**src/rtl/pipeline_pkg.sv**
```systemverilog
// Shared fetch-stage types: widths, default reset PC and fetch FSM encoding.
package pipeline_pkg;

    localparam int ADDR_W  = 32;
    localparam int INSTR_W = 32;

    localparam logic [ADDR_W-1:0] DEFAULT_RESET_PC = 32'h0000_0000;

    localparam logic [1:0] ST_ISSUE   = 2'd0;
    localparam logic [1:0] ST_HOLD    = 2'd1;
    localparam logic [1:0] ST_DISCARD = 2'd2;

    function automatic logic [ADDR_W-1:0] word_align(
        input logic [ADDR_W-1:0] a
    );
        return a & {{(ADDR_W-2){1'b1}}, 2'b00};
    endfunction

endpackage

```
**src/rtl/fetch_unit_if.sv**
```systemverilog
// Instruction-memory request/response bus between fetch and imem.
interface fetch_unit_if import pipeline_pkg::*; ();

    logic               imem_req;
    logic [ADDR_W-1:0]  imem_addr;
    logic               imem_ack;
    logic [INSTR_W-1:0] imem_data;

    modport master (
        output imem_req,
        output imem_addr,
        input  imem_ack,
        input  imem_data
    );

    modport slave (
        input  imem_req,
        input  imem_addr,
        output imem_ack,
        output imem_data
    );

endinterface

```
**src/rtl/fetch_unit_pc_register.sv**
```systemverilog
// Program counter flop: async reset to a fixed vector, load-enabled update.
module pc_register
    import pipeline_pkg::*;
#(
    parameter logic [ADDR_W-1:0] RESET_VAL = DEFAULT_RESET_PC
) (
    input  logic              reloj,
    input  logic              reset,
    input  logic              load,
    input  logic [ADDR_W-1:0] d,
    output logic [ADDR_W-1:0] q
);

    always_ff @(posedge reloj or posedge reset) begin
        if (reset) begin
            q <= RESET_VAL;
        end else if (load) begin
            q <= d;
        end
    end

endmodule

```
**src/rtl/fetch_unit.sv**
```systemverilog
// Instruction fetch stage: drives imem, parks words behind stalls and
// discards the stale response of a fetch that was overtaken by a redirect.
module fetch_unit
    import pipeline_pkg::*;
#(
    parameter logic [ADDR_W-1:0] RESET_PC = DEFAULT_RESET_PC
) (
    input  logic               reloj,
    input  logic               reset,
    input  logic               stall,
    input  logic               redirect,
    input  logic [ADDR_W-1:0]  redirect_pc,
    fetch_unit_if.master       imem,
    output logic [ADDR_W-1:0]  PC_4,
    output logic [INSTR_W-1:0] DO,
    output logic               enableIF,
    output logic               resetIF
);

    logic [1:0]         state;
    logic [1:0]         state_nxt;
    logic [ADDR_W-1:0]  pc;
    logic [ADDR_W-1:0]  pc_nxt;
    logic [ADDR_W-1:0]  pc_plus4;
    logic               pc_load;
    logic [ADDR_W-1:0]  hold_pc4;
    logic [INSTR_W-1:0] hold_instr;
    logic               hold_load;
    logic [ADDR_W-1:0]  stale_addr;
    logic               stale_load;
    logic               ack;

    pc_register #(
        .RESET_VAL(RESET_PC)
    ) u_pc (
        .reloj (reloj),
        .reset (reset),
        .load  (pc_load),
        .d     (pc_nxt),
        .q     (pc)
    );

    assign pc_plus4 = pc + 32'd4;
    assign ack      = imem.imem_ack;
    assign resetIF  = reset | redirect;

    always_comb begin
        state_nxt      = state;
        pc_nxt         = pc_plus4;
        pc_load        = 1'b0;
        hold_load      = 1'b0;
        stale_load     = 1'b0;
        imem.imem_req  = 1'b0;
        imem.imem_addr = pc;
        PC_4           = pc_plus4;
        DO             = imem.imem_data;
        enableIF       = 1'b0;

        case (state)
            ST_ISSUE: begin
                imem.imem_req = 1'b1;
                if (redirect) begin
                    pc_nxt  = word_align(redirect_pc);
                    pc_load = 1'b1;
                    if (!ack) begin
                        stale_load = 1'b1;
                        state_nxt  = ST_DISCARD;
                    end
                end else if (ack) begin
                    pc_load = 1'b1;
                    if (stall) begin
                        hold_load = 1'b1;
                        state_nxt = ST_HOLD;
                    end else begin
                        enableIF = 1'b1;
                    end
                end
            end
            ST_HOLD: begin
                PC_4 = hold_pc4;
                DO   = hold_instr;
                if (redirect) begin
                    pc_nxt    = word_align(redirect_pc);
                    pc_load   = 1'b1;
                    state_nxt = ST_ISSUE;
                end else if (!stall) begin
                    enableIF  = 1'b1;
                    state_nxt = ST_ISSUE;
                end
            end
            ST_DISCARD: begin
                // Keep presenting the overtaken address until memory answers.
                imem.imem_req  = 1'b1;
                imem.imem_addr = stale_addr;
                if (redirect) begin
                    pc_nxt  = word_align(redirect_pc);
                    pc_load = 1'b1;
                end else if (ack) begin
                    state_nxt = ST_ISSUE;
                end
            end
            default: begin
                state_nxt = ST_ISSUE;
            end
        endcase

        if (reset) begin
            imem.imem_req = 1'b0;
            enableIF      = 1'b0;
        end
    end

    always_ff @(posedge reloj or posedge reset) begin
        if (reset) begin
            state      <= ST_ISSUE;
            hold_pc4   <= '0;
            hold_instr <= '0;
            stale_addr <= '0;
        end else begin
            state <= state_nxt;
            if (hold_load) begin
                hold_pc4   <= pc_plus4;
                hold_instr <= imem.imem_data;
            end
            if (stale_load) begin
                stale_addr <= pc;
            end
        end
    end

endmodule

```
**src/flat_wrapper.sv**
```systemverilog
// flat-port wrapper written by rule: the top's interface ports become plain ports
module fetch_unit_flat import pipeline_pkg::*;
#(
    parameter logic [ADDR_W-1:0] RESET_PC = DEFAULT_RESET_PC
)
  (reloj, reset, stall, redirect, redirect_pc, PC_4, DO, enableIF, resetIF, imem_imem_req, imem_imem_addr, imem_imem_ack, imem_imem_data);
  fetch_unit_if imem_i ();
  input  logic reloj;
  input  logic reset;
  input  logic stall;
  input  logic redirect;
  input  logic [ADDR_W-1:0] redirect_pc;
  output logic [ADDR_W-1:0] PC_4;
  output logic [INSTR_W-1:0] DO;
  output logic enableIF;
  output logic resetIF;
  output wire logic [$bits(imem_i.imem_req)-1:0] imem_imem_req;
  output wire logic [$bits(imem_i.imem_addr)-1:0] imem_imem_addr;
  input wire logic [$bits(imem_i.imem_ack)-1:0] imem_imem_ack;
  input wire logic [$bits(imem_i.imem_data)-1:0] imem_imem_data;
  assign imem_imem_req = imem_i.imem_req;
  assign imem_imem_addr = imem_i.imem_addr;
  assign imem_i.imem_ack = imem_imem_ack;
  assign imem_i.imem_data = imem_imem_data;
  fetch_unit #(.RESET_PC(RESET_PC)) u_core (.reloj(reloj), .reset(reset), .stall(stall), .redirect(redirect), .redirect_pc(redirect_pc), .imem(imem_i), .PC_4(PC_4), .DO(DO), .enableIF(enableIF), .resetIF(resetIF));
endmodule
```
**config.mk**
```make
export PLATFORM = ihp-sg13g2
export DESIGN_NAME = fetch_unit_flat
export DESIGN_NICKNAME = d
export VERILOG_FILES = /design/src/rtl/pipeline_pkg.sv /design/src/rtl/fetch_unit_if.sv /design/src/rtl/fetch_unit_pc_register.sv /design/src/rtl/fetch_unit.sv /design/src/flat_wrapper.sv
export SDC_FILE = /design/constraint.sdc
export NUM_CORES = 1
export LEC_CHECK = 0
export ABC_AREA = 1
export BUFFER_PORTS_ARGS = -buffer_cell sg13g2_buf_2
export CORE_ASPECT_RATIO = 2
export CORE_UTILIZATION = 50
export CTS_CLUSTER_SIZE = 5
export DETAILED_ROUTE_END_ITERATION = 10
export PLACE_DENSITY_LB_ADDON = 0.1
export SLEW_MARGIN = 20
export SYNTH_ARGS = -nofsm -noshare
export SYNTH_HDL_FRONTEND = slang
export SYNTH_SLANG_ARGS = --single-unit
```
**constraint.sdc**
```tcl
create_clock -name reloj -period 6.4 [get_ports reloj]
set_clock_uncertainty 0.15 [all_clocks]
set_input_delay 0.32 -clock reloj [delete_from_list [all_inputs] [get_ports reloj]]
set_output_delay 0.32 -clock reloj [all_outputs]
set_load 0.1 [all_outputs]
```
**ihp-sg13g2_excerpts/config.mk**
```make
# Some lines of ihp-sg13g2/config.mk
# A value set with ?= is a default, which the design's own settings replace.
export DONT_USE_CELLS += \
sg13g2_lgcp_1 \
sg13g2_sighold \
sg13g2_slgcp_1 \
sg13g2_dfrbp_2
export MIN_ROUTING_LAYER    ?= Metal2
export MAX_ROUTING_LAYER    ?= Metal5
```
**ihp-sg13g2_excerpts/tech.lef**
```lef
# Some lines of ihp-sg13g2/lef/sg13g2_tech.lef
LAYER Metal1
  TYPE ROUTING ;
  DIRECTION HORIZONTAL ;
  PITCH 0.42 ;
  WIDTH 0.16 ;
END Metal1
LAYER Metal2
  TYPE ROUTING ;
  DIRECTION VERTICAL ;
  PITCH 0.48 ;
  WIDTH 0.20 ;
END Metal2
LAYER Metal3
  TYPE ROUTING ;
  DIRECTION HORIZONTAL ;
  PITCH 0.42 ;
  WIDTH 0.20 ;
END Metal3
LAYER Metal4
  TYPE ROUTING ;
  DIRECTION VERTICAL ;
  PITCH 0.48 ;
  WIDTH 0.20 ;
END Metal4
LAYER Metal5
  TYPE ROUTING ;
  DIRECTION HORIZONTAL ;
  PITCH 0.42 ;
  WIDTH 0.20 ;
END Metal5
# Some lines of ihp-sg13g2/lef/sg13g2_stdcell.lef
SITE CoreSite
  CLASS CORE ;
  SIZE 0.48 BY 3.78 ;
END CoreSite
```
**ihp-sg13g2_excerpts/setRC.tcl**
```tcl
# Some lines of ihp-sg13g2/setRC.tcl
# Resistance in kohm and capacitance in pF, per um of wire. Final timing uses extracted values instead.
set_layer_rc -layer Metal2 -resistance 2.53519E-03 -capacitance 1.69121E-04
set_layer_rc -layer Metal3 -resistance 1.54329E-03 -capacitance 1.82832E-04
set_layer_rc -layer Metal4 -resistance 6.31424E-04 -capacitance 1.66454E-04
set_layer_rc -layer Metal5 -resistance 6.84051E-04 -capacitance 8.57431E-05
set_wire_rc -signal -resistance 2.07259E-03 -capacitance 1.73072E-04
set_wire_rc -clock -resistance 2.48603E-03 -capacitance 1.44812E-04
```
**ihp-sg13g2_excerpts/cells.lib**
```liberty
/* Excerpt of the cell library that the flow read, with its values unchanged. Cells: for some kinds
   of gate, the type with the most instances after synthesis of the first run. It also covers part
   of the worst setup path after layout of the first run. Delay tables are given for some arcs of
   that path. Other cells, attributes and tables are omitted. */
/* ihp-sg13g2/lib/sg13g2_stdcell_typ_1p20V_25C.lib */
library (sg13g2_stdcell_typ_1p20V_25C) {
  delay_model : table_lookup;
  capacitive_load_unit (1,pf);
  leakage_power_unit : "1pW";
  time_unit : "1ns";
  voltage_unit : "1V";
  nom_temperature : 25;
  nom_voltage : 1.2;
  operating_conditions (sg13g2_stdcell_typ_1p20V_25C) {
    process : 1;
    temperature : 25;
    voltage : 1.2;
  }
  lu_table_template (TIMING_DELAY_7x7ds1) {
    variable_1 : input_net_transition;
    variable_2 : total_output_net_capacitance;
  }
  cell (sg13g2_a21oi_1) {
    area : 9.072;
    cell_leakage_power : 114.477;
    pin (Y) {
      direction : "output";
      function : "!((A1*A2)+B1)";
      max_capacitance : 0.3;
    }
    pin (A1) {
      direction : "input";
      capacitance : 0.00301392;
    }
    pin (A2) {
      direction : "input";
      capacitance : 0.00304949;
    }
    pin (B1) {
      direction : "input";
      capacitance : 0.00287829;
    }
  }
  cell (sg13g2_buf_2) {
    area : 9.072;
    pin (X) {
      direction : "output";
      function : "A";
      max_capacitance : 0.6;
      timing () {
        related_pin : "A";
        timing_sense : positive_unate;
        timing_type : combinational;
        cell_rise (TIMING_DELAY_7x7ds1) {
          index_1 ("0.0186, 0.0966, 0.174, 0.3294, 0.6408, 1.263, 2.5074");
          index_2 ("0.001, 0.0468, 0.078, 0.1296, 0.216, 0.36, 0.6");
          values ( \
            "0.0560683, 0.126202, 0.169967, 0.241918, 0.362315, 0.562233, 0.895548", \
            "0.0935084, 0.164723, 0.20844, 0.280341, 0.400506, 0.601202, 0.934418", \
            "0.117733, 0.190429, 0.234213, 0.306203, 0.42641, 0.626761, 0.960431", \
            "0.152792, 0.229717, 0.272788, 0.344359, 0.46425, 0.664215, 0.997503", \
            "0.200937, 0.287749, 0.330368, 0.401223, 0.520785, 0.719891, 1.05289", \
            "0.26609, 0.368462, 0.411913, 0.48229, 0.601108, 0.800279, 1.13212", \
            "0.354724, 0.48041, 0.528316, 0.600564, 0.719995, 0.917843, 1.24889" \
          );
        }
      }
    }
    pin (A) {
      direction : "input";
      capacitance : 0.00261926;
    }
  }
  cell (sg13g2_dfrbpq_1) {
    area : 48.9888;
    cell_leakage_power : 510.516;
    pin (Q) {
      direction : "output";
      function : "IQ";
      max_capacitance : 0.3;
    }
    pin (CLK) {
      direction : "input";
      capacitance : 0.00276968;
    }
    pin (D) {
      direction : "input";
      capacitance : 0.00141962;
    }
    pin (RESET_B) {
      direction : "input";
      capacitance : 0.00508666;
    }
    ff (IQ,IQN) {
      clear : "RESET_B'";
      clocked_on : "CLK";
      next_state : "D";
    }
  }
  cell (sg13g2_nand2_1) {
    area : 7.2576;
    cell_leakage_power : 81.2456;
    pin (Y) {
      direction : "output";
      function : "!(A*B)";
      max_capacitance : 0.3;
    }
    pin (A) {
      direction : "input";
      capacitance : 0.00288593;
    }
    pin (B) {
      direction : "input";
      capacitance : 0.00297812;
    }
  }
  cell (sg13g2_nand4_1) {
    area : 10.8864;
    pin (Y) {
      direction : "output";
      function : "!(A*B*C*D)";
      max_capacitance : 0.3;
      timing () {
        related_pin : "A";
        timing_sense : negative_unate;
        timing_type : combinational;
        cell_fall (TIMING_DELAY_7x7ds1) {
          index_1 ("0.0186, 0.0966, 0.174, 0.3294, 0.6408, 1.263, 2.5074");
          index_2 ("0.001, 0.0234, 0.039, 0.0648, 0.108, 0.18, 0.3");
          values ( \
            "0.0571422, 0.23621, 0.358715, 0.560983, 0.899797, 1.46363, 2.40448", \
            "0.0832838, 0.269501, 0.392465, 0.595222, 0.934148, 1.49842, 2.43911", \
            "0.101703, 0.302745, 0.426483, 0.629321, 0.968394, 1.53301, 2.47339", \
            "0.128065, 0.362824, 0.492718, 0.69756, 1.03638, 1.60097, 2.54196", \
            "0.166688, 0.458366, 0.607765, 0.829731, 1.17673, 1.74079, 2.68016", \
            "0.222943, 0.598115, 0.783269, 1.04512, 1.43144, 2.02012, 2.9652", \
            "0.306275, 0.798252, 1.03454, 1.36326, 1.83016, 2.50546, 3.51282" \
          );
        }
      }
    }
    pin (A) {
      direction : "input";
      capacitance : 0.00287103;
    }
    pin (B) {
      direction : "input";
      capacitance : 0.00301034;
    }
    pin (C) {
      direction : "input";
      capacitance : 0.00302907;
    }
    pin (D) {
      direction : "input";
      capacitance : 0.00299934;
    }
  }
}
```
# Yosys cells after proc, flatten, opt, wreduce, memory -nomap -nowiden
# Cells that the tools add are included.
# totals
wordCells	53
input_bits	69
output_inout_bits	99
reg_bits	130
# op_classes
bitwise	1
add_sub_neg	1
reduce_logical	5
n_mux	33
n_eq_ne	8
# ops
operator	n
32-bit two-way mux	5
32-bit by 3-bit adder with 32-bit output, second input constant	1
1-bit two-way mux	17
2-bit two-way mux	8
3-bit inequality test, second input constant	4
2-bit case mux with 3 select lines	1
6-bit AND reduction	1
2-bit inequality test, second input constant	2
1-bit case mux with 2 select lines	2
2-bit OR reduction	2
3-bit OR reduction	1
2-bit by 1-bit == test with 1-bit output, second input constant	1
2-bit == test, second input constant	1
2-bit zero test	1
1-bit bitwise OR	1

# Logic depth before layout (Yosys ltp)
# Gate-level depths: netlist of the first run.
# depth
ltp_word	5
mapped_depth	12
mapped_depth_nobuf	11

# Modules after synthesis
# From an unflattened synthesis of the first run, not the netlist that was laid out.
# hier_totals
hier_cells	901
hier_area_um2	12967.5
# modules_own_cells
module	cells_each	area_per_inst_um2	seq_area_each_um2	instances
fetch_unit	764	10193.3	4800.9	1
pc_register	137	2774.2	1567.6	1

# Worst setup path after synthesis of the first run
# OpenSTA, ideal clock, no wires.
# synth_timing
kind	input port to output port
startpoint	in reset
endpoint	out enableIF
slack_ps	970
arrival_time_ps	4960
path_buffers	0
required_ps	5930
cell_stages	3
path_cell_list	inv_1 nand2_1 nor4_1
# synth_between
elab_chain_cells	1
# synth_rtl
item	line	text
start: declaration	flat_wrapper.sv:9	input logic reset;
1-bit two-way mux	fetch_unit.sv:107	if (reset) begin
end: declaration	flat_wrapper.sv:15	output logic enableIF;
# Every way passes these cells.

# Worst setup path in the final report of the first run
# layout_timing
startpoint	reg u_core.u_pc.q[2]
endpoint	out PC_4[26]
# layout_between
elab_chain_cells	2
# layout_rtl
item	line	text
start: declaration	fetch_unit_pc_register.sv:11	output logic [ADDR_W-1:0] q
start signal: assignment	fetch_unit_pc_register.sv:16	q <= RESET_VAL;
start signal: assignment	fetch_unit_pc_register.sv:18	q <= d;
32-bit by 3-bit adder with 32-bit output	fetch_unit.sv:43	assign pc_plus4 = pc + 32'd4;
32-bit two-way mux	fetch_unit.sv:59	case (state)
end: declaration	flat_wrapper.sv:13	output logic [ADDR_W-1:0] PC_4;
# Every way passes these cells.

# Use of the excerpt's cells after synthesis of the first run
# synth_cells_by_type
cell_type	n	area_um2
dfrbpq_1	124	6074.6
nand2_1	119	863.7
a21oi_1	113	1025.1
nand4_1	5	54.4
buf_2	1	9.1
other types (19)	444	3616.9
all cells	806	11643.8

# Slew, load and delay along the final worst setup path of the first run
# With extracted wires. A load is pins plus wire; the timer also models wire resistance, so a delay can differ from the table's value at that load.
# layout_path_start
kind	flip-flop to output port
launch_clock_arrival_ns	0.3626
# layout_path_arcs
cell_type	arc	edges	input_wire_delay_ns	input_slew_ns	fanout	output_load_pF	cell_delay_ns
dfrbpq_1	CLK -> Q	rise -> rise	0.0000	0.0237	6	0.0326	0.2494
nand2_2	A -> Y	rise -> fall	0.0002	0.1374	3	0.0173	0.1025
nor3_2	C -> Y	fall -> rise	0.0002	0.0793	3	0.0164	0.1356
nand4_1	A -> Y	rise -> fall	0.0002	0.1388	4	0.0256	0.3049
nor3_2	C -> Y	fall -> rise	0.0006	0.3065	6	0.0331	0.2846
nand4_1	A -> Y	rise -> fall	0.0009	0.2705	5	0.0328	0.4165
nor2_2	B -> Y	fall -> rise	0.0009	0.3970	4	0.0193	0.1932
nand4_1	A -> Y	rise -> fall	0.0002	0.1652	4	0.0189	0.2585
nand2_1	A -> Y	fall -> rise	0.0003	0.2457	3	0.0146	0.1375
nand3_1	A -> Y	rise -> fall	0.0003	0.1126	1	0.0137	0.1584
nand2_1	A -> Y	fall -> rise	0.0004	0.1419	1	0.0046	0.0660
buf_2	A -> X	rise -> rise	0.0000	0.0511	1	0.1071	0.2249
# layout_capture
arrival_time_ns	2.9015
required_ns	5.9300
slack_ns	3.0285

==> metrics.md, run 1 <==
| Metric | Value |
|---|---|
| Total number of H-tree levels | `5` |
| # rows | `56` |
| Post-route minimum period | `3370 ps` |
| Final ANT Viol Nets | `0` |
| Fmax | `roughly 0.30 GHz` |
| Synth top area share | `52.2%` |
| DP Wirelength | `20.4 mm` |
| Die ar. | `0.0358 mm2` |
| Sw Share | `37.9%` |
| Worst Path Max Fanout | `6` |
| Sequential area share after synthesis | `a little over half` |
| Worst path cell trace | `nand2_2 -> nor3_2 -> nand4_1 -> nor3_2 -> nand4_1 -> nor2_2 -> nand4_1 -> nand2_1 -> nand3_1 -> nand2_1 -> buf_2` |
| Crit path DAT | `approximately 2900 ps` |
| Top-count cell post-synth | `dfrbpq_1` |
| Slew of the pin with the lowest slew margin | `~420 ps` |
| Net Switching | `around 1.6 mW` |
| Clock sinks | `between 100 and 150` |
| Finish-stage setup viols | `0` |
| Slowest library cell on the worst path | `nand4_1` |
| PD cells | `266 mW/mm2` |
| Final Hold Viols | `0` |
| Pint | `approximately 2.5 mW` |
| Max Cap Viol | `0` |
| First-pass GRT wire length | `around 42 mm` |
| Worst setup margin | `between 3000 and 4000 ps` |
| Crit-path most repeated cell | `nand4_1` |
| CTS tree | `done` |
| Synth warn | `1` |
| IO buf count | `about 160` |
| Worst vdd ir | `about 4700 uV` |
| Die span in y | `approximately 250 um` |
| Max incr delay on CP | `420 ps` |
| CTS Root Cell | `buf_8` |
| Starting Density | `a little over 50%` |
| Gate power share | `between 30% and 40%` |
| Vias per cell | `around 6.0` |
| Clock share of power | `between 20% and 30%` |
| Initial antenna violation count | `0` |
| Largest net degree at the start of global routing | `17` |
| Leakage power | `approximately 570 nW` |
| Top cells by count, synth | `124 x dfrbpq_1, 119 x nand2_1, 113 x a21oi_1` |
| Bufs on Longest Clock Path | `3` |
| Mapped Cells | `approximately 800` |
| Ports | `roughly 170` |
| Largest cells by area after synthesis | `dfrbpq_1 52%, a21oi_1 8.8%, o21ai_1 7.9%` |
| Post-synthesis register bit count | `about 120` |
| CTS buffer count | `a little under 50` |
| Worst slew margin | `83.3%` |
| Ys flop type | `dfrbpq_1` |
| Sequential power share | `39.1%` |
| Setup_tns | `0 ps` |
| Worst hold path class | `input port to flip-flop` |
| DR pass1 iterations | `5` |
| Dpl ws | `around 3400 ps` |
| Avg Synthesized Cell Area | `roughly 14 um2` |
| Global route overflow | `0` |
| ANT cells | `0` |
| Worst-skew pair later-pin latency | `360 ps` |
| Vias in the first global route | `roughly 6,600` |
| Initial drt markers | `295` |
| Fin nets | `between 1,000 and 1,500` |
| Syn-to-layout area delta | `32.2%` |
| Violated checks | `max-fanout violations` |
| Drt drc | `0` |
| CP startpoint kind | `flip-flop` |
| WL/cell | `roughly 25 um` |
| Synthesized area | `0.0116 mm2` |
| Distinct cells, synth | `24` |
| Via count | `about 6,500` |
| Outcome | `finished with violations` |
| Final Cycle Share | `52.7%` |
| Routability cong. | `~0.52` |
| Worst-path clk slew | `around 20 ps` |
| Post-CTS setup buffer count | `0` |
| Well-Tap Cells | `0` |
| CP required | `5930 ps` |
| Critical path class | `flip-flop to primary output` |
| Area leader, netlist | `dfrbpq_1` |
| Final wirelength | `around 27 mm` |
| Core Region | `roughly 0.023 mm2` |
| Layout cell share with drive strength beyond 1 | `20.1%` |
| Unrepaired setup endpoints after global routing | `false` |
| Final count of pins violating max slew | `0` |
| GRT Util Overall | `10.3%` |
| Max-fanout violation count | `1` |
| Critical path capture point type | `primary output` |
| Die span in x | `143 um` |
[sequential cells by signal (all words and copies together), names as in the netlist]
signal,cells
u_core.state,2
u_core.hold_instr,32
u_core.stale_addr,30
u_core.hold_pc4,30
u_core.u_pc.q,30
[power groups by stage]
stage / logic (mW) / clock network [mW] / registers (mW)
2_1_floorplan: 1.15 / 0 / 1.58
5_1_grt: 1.56 / 1.08 / 1.63
3_5_place_dp: 1.44 / 0 / 1.61
3_3_place_gp: 1.42 / 0 / 1.60
4_1_cts: 1.46 / 1.04 / 1.60
6_report: 1.46 / 1.04 / 1.60
[critical path, delay by kind of cell, from the launching register on]
family	cells	cell delay [ps]
buffers and inverters	1	220
and+or+nand+nor	10	2060
DFF	1	250
[per-stage QoR]
stage	instances	hold WS, ps	total power, mW	utilization [%]	area, um2
floorplan	809	119	2.73	-	11700
global placement	996	130	3.02	58.3	13300
detailed placement	996	132	3.05	58.3	13300
CTS	1085	1.35	4.11	67.6	15400
global route	1086	0.0784	4.27	67.7	15400
finish	1086	16.8	4.10	67.7	15400
[layout by cell type, fill, tap and decap left out, types with 3 or more instances in the layout]
| cell type | instances |
|---|---|
| buf_1 | 86 |
| nand4_1 | 5 |
| a21oi_1 | 113 |
| nand2_1 | 119 |
| a22oi_1 | 27 |
| tielo | 4 |
| dlygate4sd3_1 | 37 |
| buf_2 | 161 |
| buf_8 | 33 |
| inv_1 | 90 |
| nand2b_1 | 4 |
| nand2_2 | 3 |
| dfrbpq_1 | 124 |
| nand3_1 | 26 |
| nor2_1 | 112 |
| xnor2_1 | 13 |
| o21ai_1 | 101 |
| nor3_2 | 4 |
| buf_16 | 16 |
[routing by layer]
layer | vias to the layer above | wire length [um] | GRT usage, %
Metal5 | - | 6 | 0
Metal4 | 2 | 980 | 0.326
Metal3 | 191 | 11400 | 15.3
Metal2 | 3031 | 14400 | 26.6
Metal1 | 3298 | - | -
[final cells by class]
| type | count | area (um2) |
|---|---|---|
| Clock buffer | 49 | 1500 |
| Clock inverter | 4 | 21.8 |
| Fill cell | 1160 | 7360 |
| Inverter | 86 | 468 |
| Multi-Input combinational cell | 535 | 4610 |
| Sequential cell | 124 | 6070 |
| Tie cell | 4 | 29.0 |
| Timing Repair Buffer | 284 | 2690 |
[timing repair]
item / 4_1_cts / 5_1_grt
gates resized for setup: 0 / 0
endpoints found under the hold margin: 36 / 1
hold buffers: 36 / 1
endpoints found under the setup margin: 0 / 0
[worst paths after layout]
path	start	cells after the start	to	slack [ps]
min reg2reg	u_core.stale_addr[21]	2	u_core.stale_addr[21]	140
max	u_core.u_pc.q[2]	11	PC_4[26]	3030
min in group asynchronous	reset	2	u_core.hold_pc4[27]	190
min	imem_imem_data[16]	3	u_core.hold_instr[16]	20
max reg2reg	u_core.u_pc.q[2]	10	u_core.hold_pc4[26]	3800
max in group asynchronous	reset	7	u_core.stale_addr[14]	4710
[kinds of logic after synthesis]
| kind of cell | Yosys count | synth area share, % |
|---|---|---|
| buffers and inverters | 146 | 8.17 |
| XOR/XNOR | 14 | 1.75 |
| other | 1 | 0.0623 |
| AND/OR/NAND/NOR | 280 | 18.7 |
| flip-flops | 124 | 52.2 |
| AO/OA/AOI/OAI | 241 | 19.2 |
Note: power is estimated with default switching activity, not from simulation.
==> run 2, diff against run 1 <==
- CORE_UTILIZATION: 50 -> 49
- clock period: 6.4 -> 2.75 ns (I/O delays scaled with it)
==> run 2 against run 1 <==
Net effect: the flow still finishes with violations (max-fanout violations); flip-flop and latch count stayed put; count of clock-buffer cells in the layout unchanged; via count fell by 0.54%; setup slack got worse by 2900 ps; critical path type unchanged; largest cell class unchanged.
==> metrics.md, run 2 (synthesis gave the netlist of run 1 again) <==
| Metric | Value |
|---|---|
| Outcome | `finished with violations` |
| Violated checks | `max-fanout violations` |
| Fmax | `approximately 0.38 GHz` |
| Total number of H-tree levels | `5 (unchanged)` |
| Die ar. | `0.0364 mm2 (+1.6%)` |
| CP startpoint kind | `flip-flop` |
| Largest net degree at the start of global routing | `17 (unchanged)` |
| Vias in the first global route | `6,604 (+0.76%)` |
| ANT cells | `0 (unchanged)` |
| CTS buffer count | `49 (unchanged)` |
| Critical path class | `flip-flop to primary output` |
| Worst hold margin | `60.2 ps (+43.3 ps)` |
| Core Region | `0.0234 mm2 (+2.7%)` |
| GRT Util Overall | `10.0% (-0.29 points)` |
| Final Hold Viols | `0 (unchanged)` |
| Final Cycle Share | `94.6%` |
| Global route overflow | `0 (unchanged)` |
| Via count | `6,487 (-0.54%)` |
| Worst vdd ir | `21,300 uV (+360%)` |
| CTS tree | `done` |
| DP Wirelength | `20.5 mm (+0.55%)` |
| Syn-to-layout area delta | `37.6%` |
| Crit path DAT | `2310 ps (-590 ps)` |
| Routability cong. | `0.554 (+7.1%)` |
| Initial antenna violation count | `0 (unchanged)` |
| Most frequent cells in the layout | `162 x buf_2, 124 x dfrbpq_1, 119 x nand2_1` |
| Critical path capture point type | `primary output` |
| Leakage power | `592 nW (+4.2%)` |
| Most common cell after layout, fill and taps aside | `buf_2` |
| Worst R2R Setup Slack | `710 ps (-3090 ps)` |
| Final Power | `9.59 mW (+130%)` |
| # rows | `57 (+1.8%)` |
| IO buf count | `161 (unchanged)` |
| Dpl ws | `366 ps (-3000 ps)` |
| Post-route minimum period | `about 2600 ps` |
| Final Cell Area | `0.0160 mm2 (+4.0%)` |
| Finish-stage setup viols | `0 (unchanged)` |
| Worst setup margin | `150 ps (-2880 ps)` |
| Drt drc | `0 (unchanged)` |
| Worst-path clk slew | `20 ps (about the same)` |
| Ports | `168 (unchanged)` |
| Slew of the pin with the lowest slew margin | `408 ps (-12.4 ps)` |
| CP required | `2460 ps (-3470 ps)` |
| WL Metal3 | `11.2 mm (-1.2%)` |
| Initial drt markers | `257 (-13%)` |
| Most flop-heavy register | `u_core.hold_instr` |
| Die span in y | `253 um (+0.87%)` |
| Worst Path Max Fanout | `6 (unchanged)` |
| Final count of pins violating max slew | `0 (unchanged)` |
| Final ANT Viol Nets | `0 (unchanged)` |
| Worst-skew pair later-pin latency | `360 ps (about the same)` |
| Worst hold path class | `input port to flip-flop` |
| First-pass GRT wire length | `42.7 mm (+0.92%)` |
| Worst slew margin | `83.7% (+0.49 points)` |
| DR pass1 iterations | `4 (-1)` |
| WL/cell | `24.1 um (-2.2%)` |
| Fin nets | `1,192 (+3.4%)` |
| Placed cell areas | `0.0133 mm2 (+0.53%)` |
| Well-Tap Cells | `0 (unchanged)` |
| DR WL Metal4 | `1.09 mm (+11%)` |
| Max Cap Viol | `0 (unchanged)` |
| Die span in x | `144 um (+0.77%)` |
| Clock sinks | `124 (unchanged)` |
| Max-fanout violation count | `1 (unchanged)` |
| Metal2 Routed Length | `14.8 mm (+2.7%)` |
| Setup_tns | `0 ps (unchanged)` |
| Final wirelength | `27.1 mm (+1.3%)` |
| Layout cell share with drive strength beyond 1 | `20.0% (-0.074 points)` |
| Vias per cell | `5.77 (-4.0%)` |
| Max reg flops | `32 (unchanged)` |
| Starting Density | `49.8% (-1.3 points)` |
| CTS Root Cell | `buf_8` |
| Top sig layer | `Metal5` |
| Bufs on Longest Clock Path | `3 (unchanged)` |
| PD cells | `598 mW/mm2 (+120%)` |
run 2: cell count changes in the layout (fill, tap and decap cells not counted):
cell,delta
buf_1,+4
buf_8,+2
nor4_2,+1
dlygate4sd3_1,+30
buf_4,+2
inv_4,+1
inv_1,-1
buf_2,+1
nor4_1,-1
run 2: metrics by stage:
step                instances  utilization, %
global placement         1001            57.1
finish                   1125            68.5
global route             1125            68.5
CTS                      1122            68.3
floorplan                 809               -
detailed placement       1001            57.1
run 2: final cells by class:
cell class              instances  area [um2]
repair buffers                323        3290
tie cells                       4        29.0
inverters                      86         474
clock buffers                  49        1500
multi-input cells             535        4620
clock inverters                 4        21.8
flip-flops and latches        124        6070
fillers                      1117        7350
run 2: routing by layer:
metal	track usage, %	vias to the layer above
Metal2	26.0	2958
Metal3	14.6	150
Metal5	0	-
Metal1	-	3377
Metal4	0.890	2
run 2: path summary, 6_finish.rpt:
check | start | to | cells past startpoint
setup / recovery | u_core.u_pc.q[2] | PC_4[26] | 13
hold reg to reg | u_core.stale_addr[15] | u_core.stale_addr[15] | 2
hold / removal | redirect | u_core.state[1] | 5
max in group asynchronous | reset | u_core.u_pc.q[18] | 7
min in group asynchronous | reset | u_core.u_pc.q[28] | 3
setup reg to reg | u_core.u_pc.q[2] | u_core.u_pc.q[26] | 12
run 2: power breakdown:
| part | internal (mW) | switching, mW |
|---|---|---|
| registers | 3.47 | 0.270 |
| logic | 0.761 | 2.68 |
| clock network | 1.72 | 0.683 |
| total | 5.96 | 3.63 |
run 2: critical path: stages, from the launching register on:
cell and delay (ps):
dfrbpq_1 240, nand2_2 110, nor3_2 120, nand4_1 120, buf_2 120, nor3_2 100
nand4_1 130, buf_4 110, nor2_2 100, nand4_1 240, nand2_1 170, nand3_1 130
nand2_1 60, buf_2 220
run 2: timing repair:
action                                  in CTS  in global routing
endpoints found under the setup margin       3                  8
setup buffers                                1                  3
hold endpoints to repair                    67                  0
resized for setup                            0                  1
hold buffers                                67                  0
pin swaps                                    2                  1
==> run 3, diff against run 2 <==
==> constraint.sdc (replaced) <==
create_clock -name reloj -period 2.75 [get_ports reloj]
set_clock_uncertainty 0.15 [all_clocks]
set_input_delay 0 -clock reloj [delete_from_list [all_inputs] [get_ports reloj]]
set_output_delay 0 -clock reloj [all_outputs]
set_load 0.1 [all_outputs]
==> run 3 against run 2 <==
Net effect: first-iteration DRC count up 48%; non-clock buffer count is 12 higher; hold slack got worse by 21 ps; count of clock-buffer cells in the layout is the same; design area increased by 0.96%; sequential share of layout area is 0.36 points lower; the flow still finishes with violations (max-fanout violations); global-route usage up 0.39 points; cell count grew 1.1%; largest power group unchanged; total power increased by 0.49%.
==> metrics.md, run 3 (synthesis gave the netlist of run 1 again) <==
| Metric | Value |
|---|---|
| Well-Tap Cells | `0 (unchanged)` |
| Core Region | `0.0234 mm2 (unchanged)` |
| Sequential power share | `38.8% (-0.2 points)` |
| Clock share of power | `25.1% (about the same)` |
| Outcome | `finished with violations` |
| Initial antenna violation count | `0 (unchanged)` |
| First-pass GRT wire length | `43.9 mm (+2.8%)` |
| Die ar. | `0.0364 mm2 (unchanged)` |
| Final Power | `9.63 mW (+0.49%)` |
| CP required | `2600 ps (+140 ps)` |
| Fin nets | `1,204 (+1.0%)` |
| Worst slew margin | `83.9% (+0.14 points)` |
| Ports | `168 (unchanged)` |
| Unrepaired setup endpoints after global routing | `false` |
| Violated checks | `max-fanout violations` |
| Drt drc | `0 (unchanged)` |
| Metal3 Track Usage GR | `14.6% (+0.019 points)` |
| Max Cap Viol | `0 (unchanged)` |
| Clock sinks | `124 (unchanged)` |
| Most flop-heavy register | `u_core.hold_instr` |
| PD cells | `596 mW/mm2 (-0.47%)` |
| Most frequent cells in the layout | `161 x buf_2, 124 x dfrbpq_1, 119 x nand2_1` |
| Final ANT Viol Nets | `0 (unchanged)` |
| # rows | `57 (unchanged)` |
| Largest net degree at the start of global routing | `17 (unchanged)` |
| Final count of pins violating max slew | `0 (unchanged)` |
| Max reg flops | `32 (unchanged)` |
| Crit path DAT | `2310 ps (about the same)` |
| Total number of H-tree levels | `5 (unchanged)` |
| Final wirelength | `27.9 mm (+2.8%)` |
| Bufs on Longest Clock Path | `3 (unchanged)` |
| WL/cell | `24.5 um (+1.7%)` |
| Fmax | `0.406 GHz (+5.5%)` |
| Slew of the pin with the lowest slew margin | `404 ps (-3.52 ps)` |
| DP Wirelength | `21.3 mm (+3.4%)` |
| CTS tree | `done` |
| ANT cells | `0 (unchanged)` |
| Syn-to-layout area delta | `38.9%` |
| Pint | `5.99 mW (+0.57%)` |
| Fillcell total | `1,128 (+0.98%)` |
| Initial drt markers | `380 (+48%)` |
| GRT Util Overall | `10.4% (+0.39 points)` |
| Final Hold Viols | `0 (unchanged)` |
| Post-route minimum period | `2460 ps (-136 ps)` |
| Post-CTS Resized | `0 (unchanged)` |
| Final Cycle Share | `89.6% (-4.9 points)` |
| Vias per cell | `5.78 (+0.27%)` |
| Worst vdd ir | `14,600 uV (-32%)` |
| Critical path class | `flip-flop to primary output` |
| Worst-skew pair later-pin latency | `370 ps (about the same)` |
| Die span in x | `144 um (unchanged)` |
| Metal4 usage | `0.351% (-0.54 points)` |
| DR pass1 iterations | `4 (unchanged)` |
| Gate power share | `36.1% (+0.2 points)` |
| Dpl ws | `532 ps (+166 ps)` |
| CP startpoint kind | `flip-flop` |
| Layout cell share with drive strength beyond 1 | `19.4% (-0.56 points)` |
| Global route overflow | `0 (unchanged)` |
| Vias in the first global route | `6,674 (+1.1%)` |
| Via count | `6,574 (+1.3%)` |
| Most common cell after layout, fill and taps aside | `buf_2` |
| Die span in y | `253 um (unchanged)` |
| Net Switching | `3.64 mW (+0.35%)` |
| Sw Share | `37.8% (-0.052 points)` |
| Finish-stage setup viols | `0 (unchanged)` |
| Worst Path Max Fanout | `6 (unchanged)` |
| Worst-path clk slew | `20 ps (about the same)` |
| CTS Root Cell | `buf_8` |
| Leakage power | `582 nW (-1.7%)` |
| GR Layer Usage Metal2 | `28.4% (+2.3 points)` |
| Starting Density | `49.8% (unchanged)` |
| IO buf count | `161 (unchanged)` |
| Worst hold path class | `input port to flip-flop` |
| Critical path capture point type | `primary output` |
| Max-fanout violation count | `1 (unchanged)` |
| GR peak layer | `Metal2` |
| CTS buffer count | `49 (unchanged)` |
| Setup_tns | `0 ps (unchanged)` |
| Worst setup margin | `285 ps (+136 ps)` |
| Routability cong. | `0.537 (-3.1%)` |
run 3: layer usage:
metal / wire length (um) / part of all wire, %
Metal2: 15500 / 55
Metal3: 11300 / 41
Metal4: 1070 / 3.8
Metal5: 0 / 0
run 3: through the flow:
| stage | instances | util, % | instance area [um2] | hold WS [ps] |
|---|---|---|---|---|
| 5_1_grt | 1137 | 69.2 | 16200 | 23.6 |
| 6_report | 1137 | 69.2 | 16200 | 39.5 |
| 3_5_place_dp | 1003 | 57.1 | 13300 | 31.6 |
| 2_1_floorplan | 809 | - | 11700 | -50.6 |
| 3_3_place_gp | 1003 | 57.1 | 13300 | 29.6 |
| 4_1_cts | 1135 | 69.1 | 16200 | 23.4 |
run 3: layout make-up:
cell class	count	area (um2)	area share, %
Sequential cell	124	6070	37.6
Multi-Input combinational cell	535	4620	28.6
Timing Repair Buffer	335	3450	21.3
Clock buffer	49	1500	9.30
Inverter	86	474	2.93
Tie cell	4	29.0	0.179
Clock inverter	4	21.8	0.135
run 3: power by group through the flow:
stage / Sequential [mW] / Combinational (mW) / Clock, mW
floorplan: 3.66 / 2.68 / 0
global placement: 3.72 / 3.34 / 0
detailed placement: 3.75 / 3.39 / 0
CTS: 3.74 / 3.50 / 2.43
global route: 3.79 / 3.71 / 2.52
finish: 3.74 / 3.48 / 2.42
run 3: final timing paths:
path | start | end | cells after the start | slack (ps)
max reg2reg | u_core.u_pc.q[3] | u_core.u_pc.q[26] | 13 | 430
min in group asynchronous | reset | u_core.stale_addr[28] | 3 | 80
max in group asynchronous | reset | u_core.hold_instr[20] | 6 | 1580
max | u_core.u_pc.q[3] | PC_4[28] | 12 | 290
min reg2reg | u_core.stale_addr[14] | u_core.stale_addr[14] | 2 | 140
min | imem_imem_data[11] | u_core.hold_instr[11] | 4 | 40
run 3: critical path, cell delays in order, from the launching register on:
cell	delay (ps)
dfrbpq_1	240
nand2_2	100
nor3_2	130
nand4_1	170
nor3_2	160
nand4_1	140
buf_4	120
nor3_2	210
nand2_1	170
nand2_1	70
nand2_1	110
a21oi_1	90
buf_2	230
run 3: repair_timing:
action,in CTS,in global routing
setup endpoints to repair,0,7
hold buffers,79,0
setup buffers,0,2
hold endpoints to repair,86,0
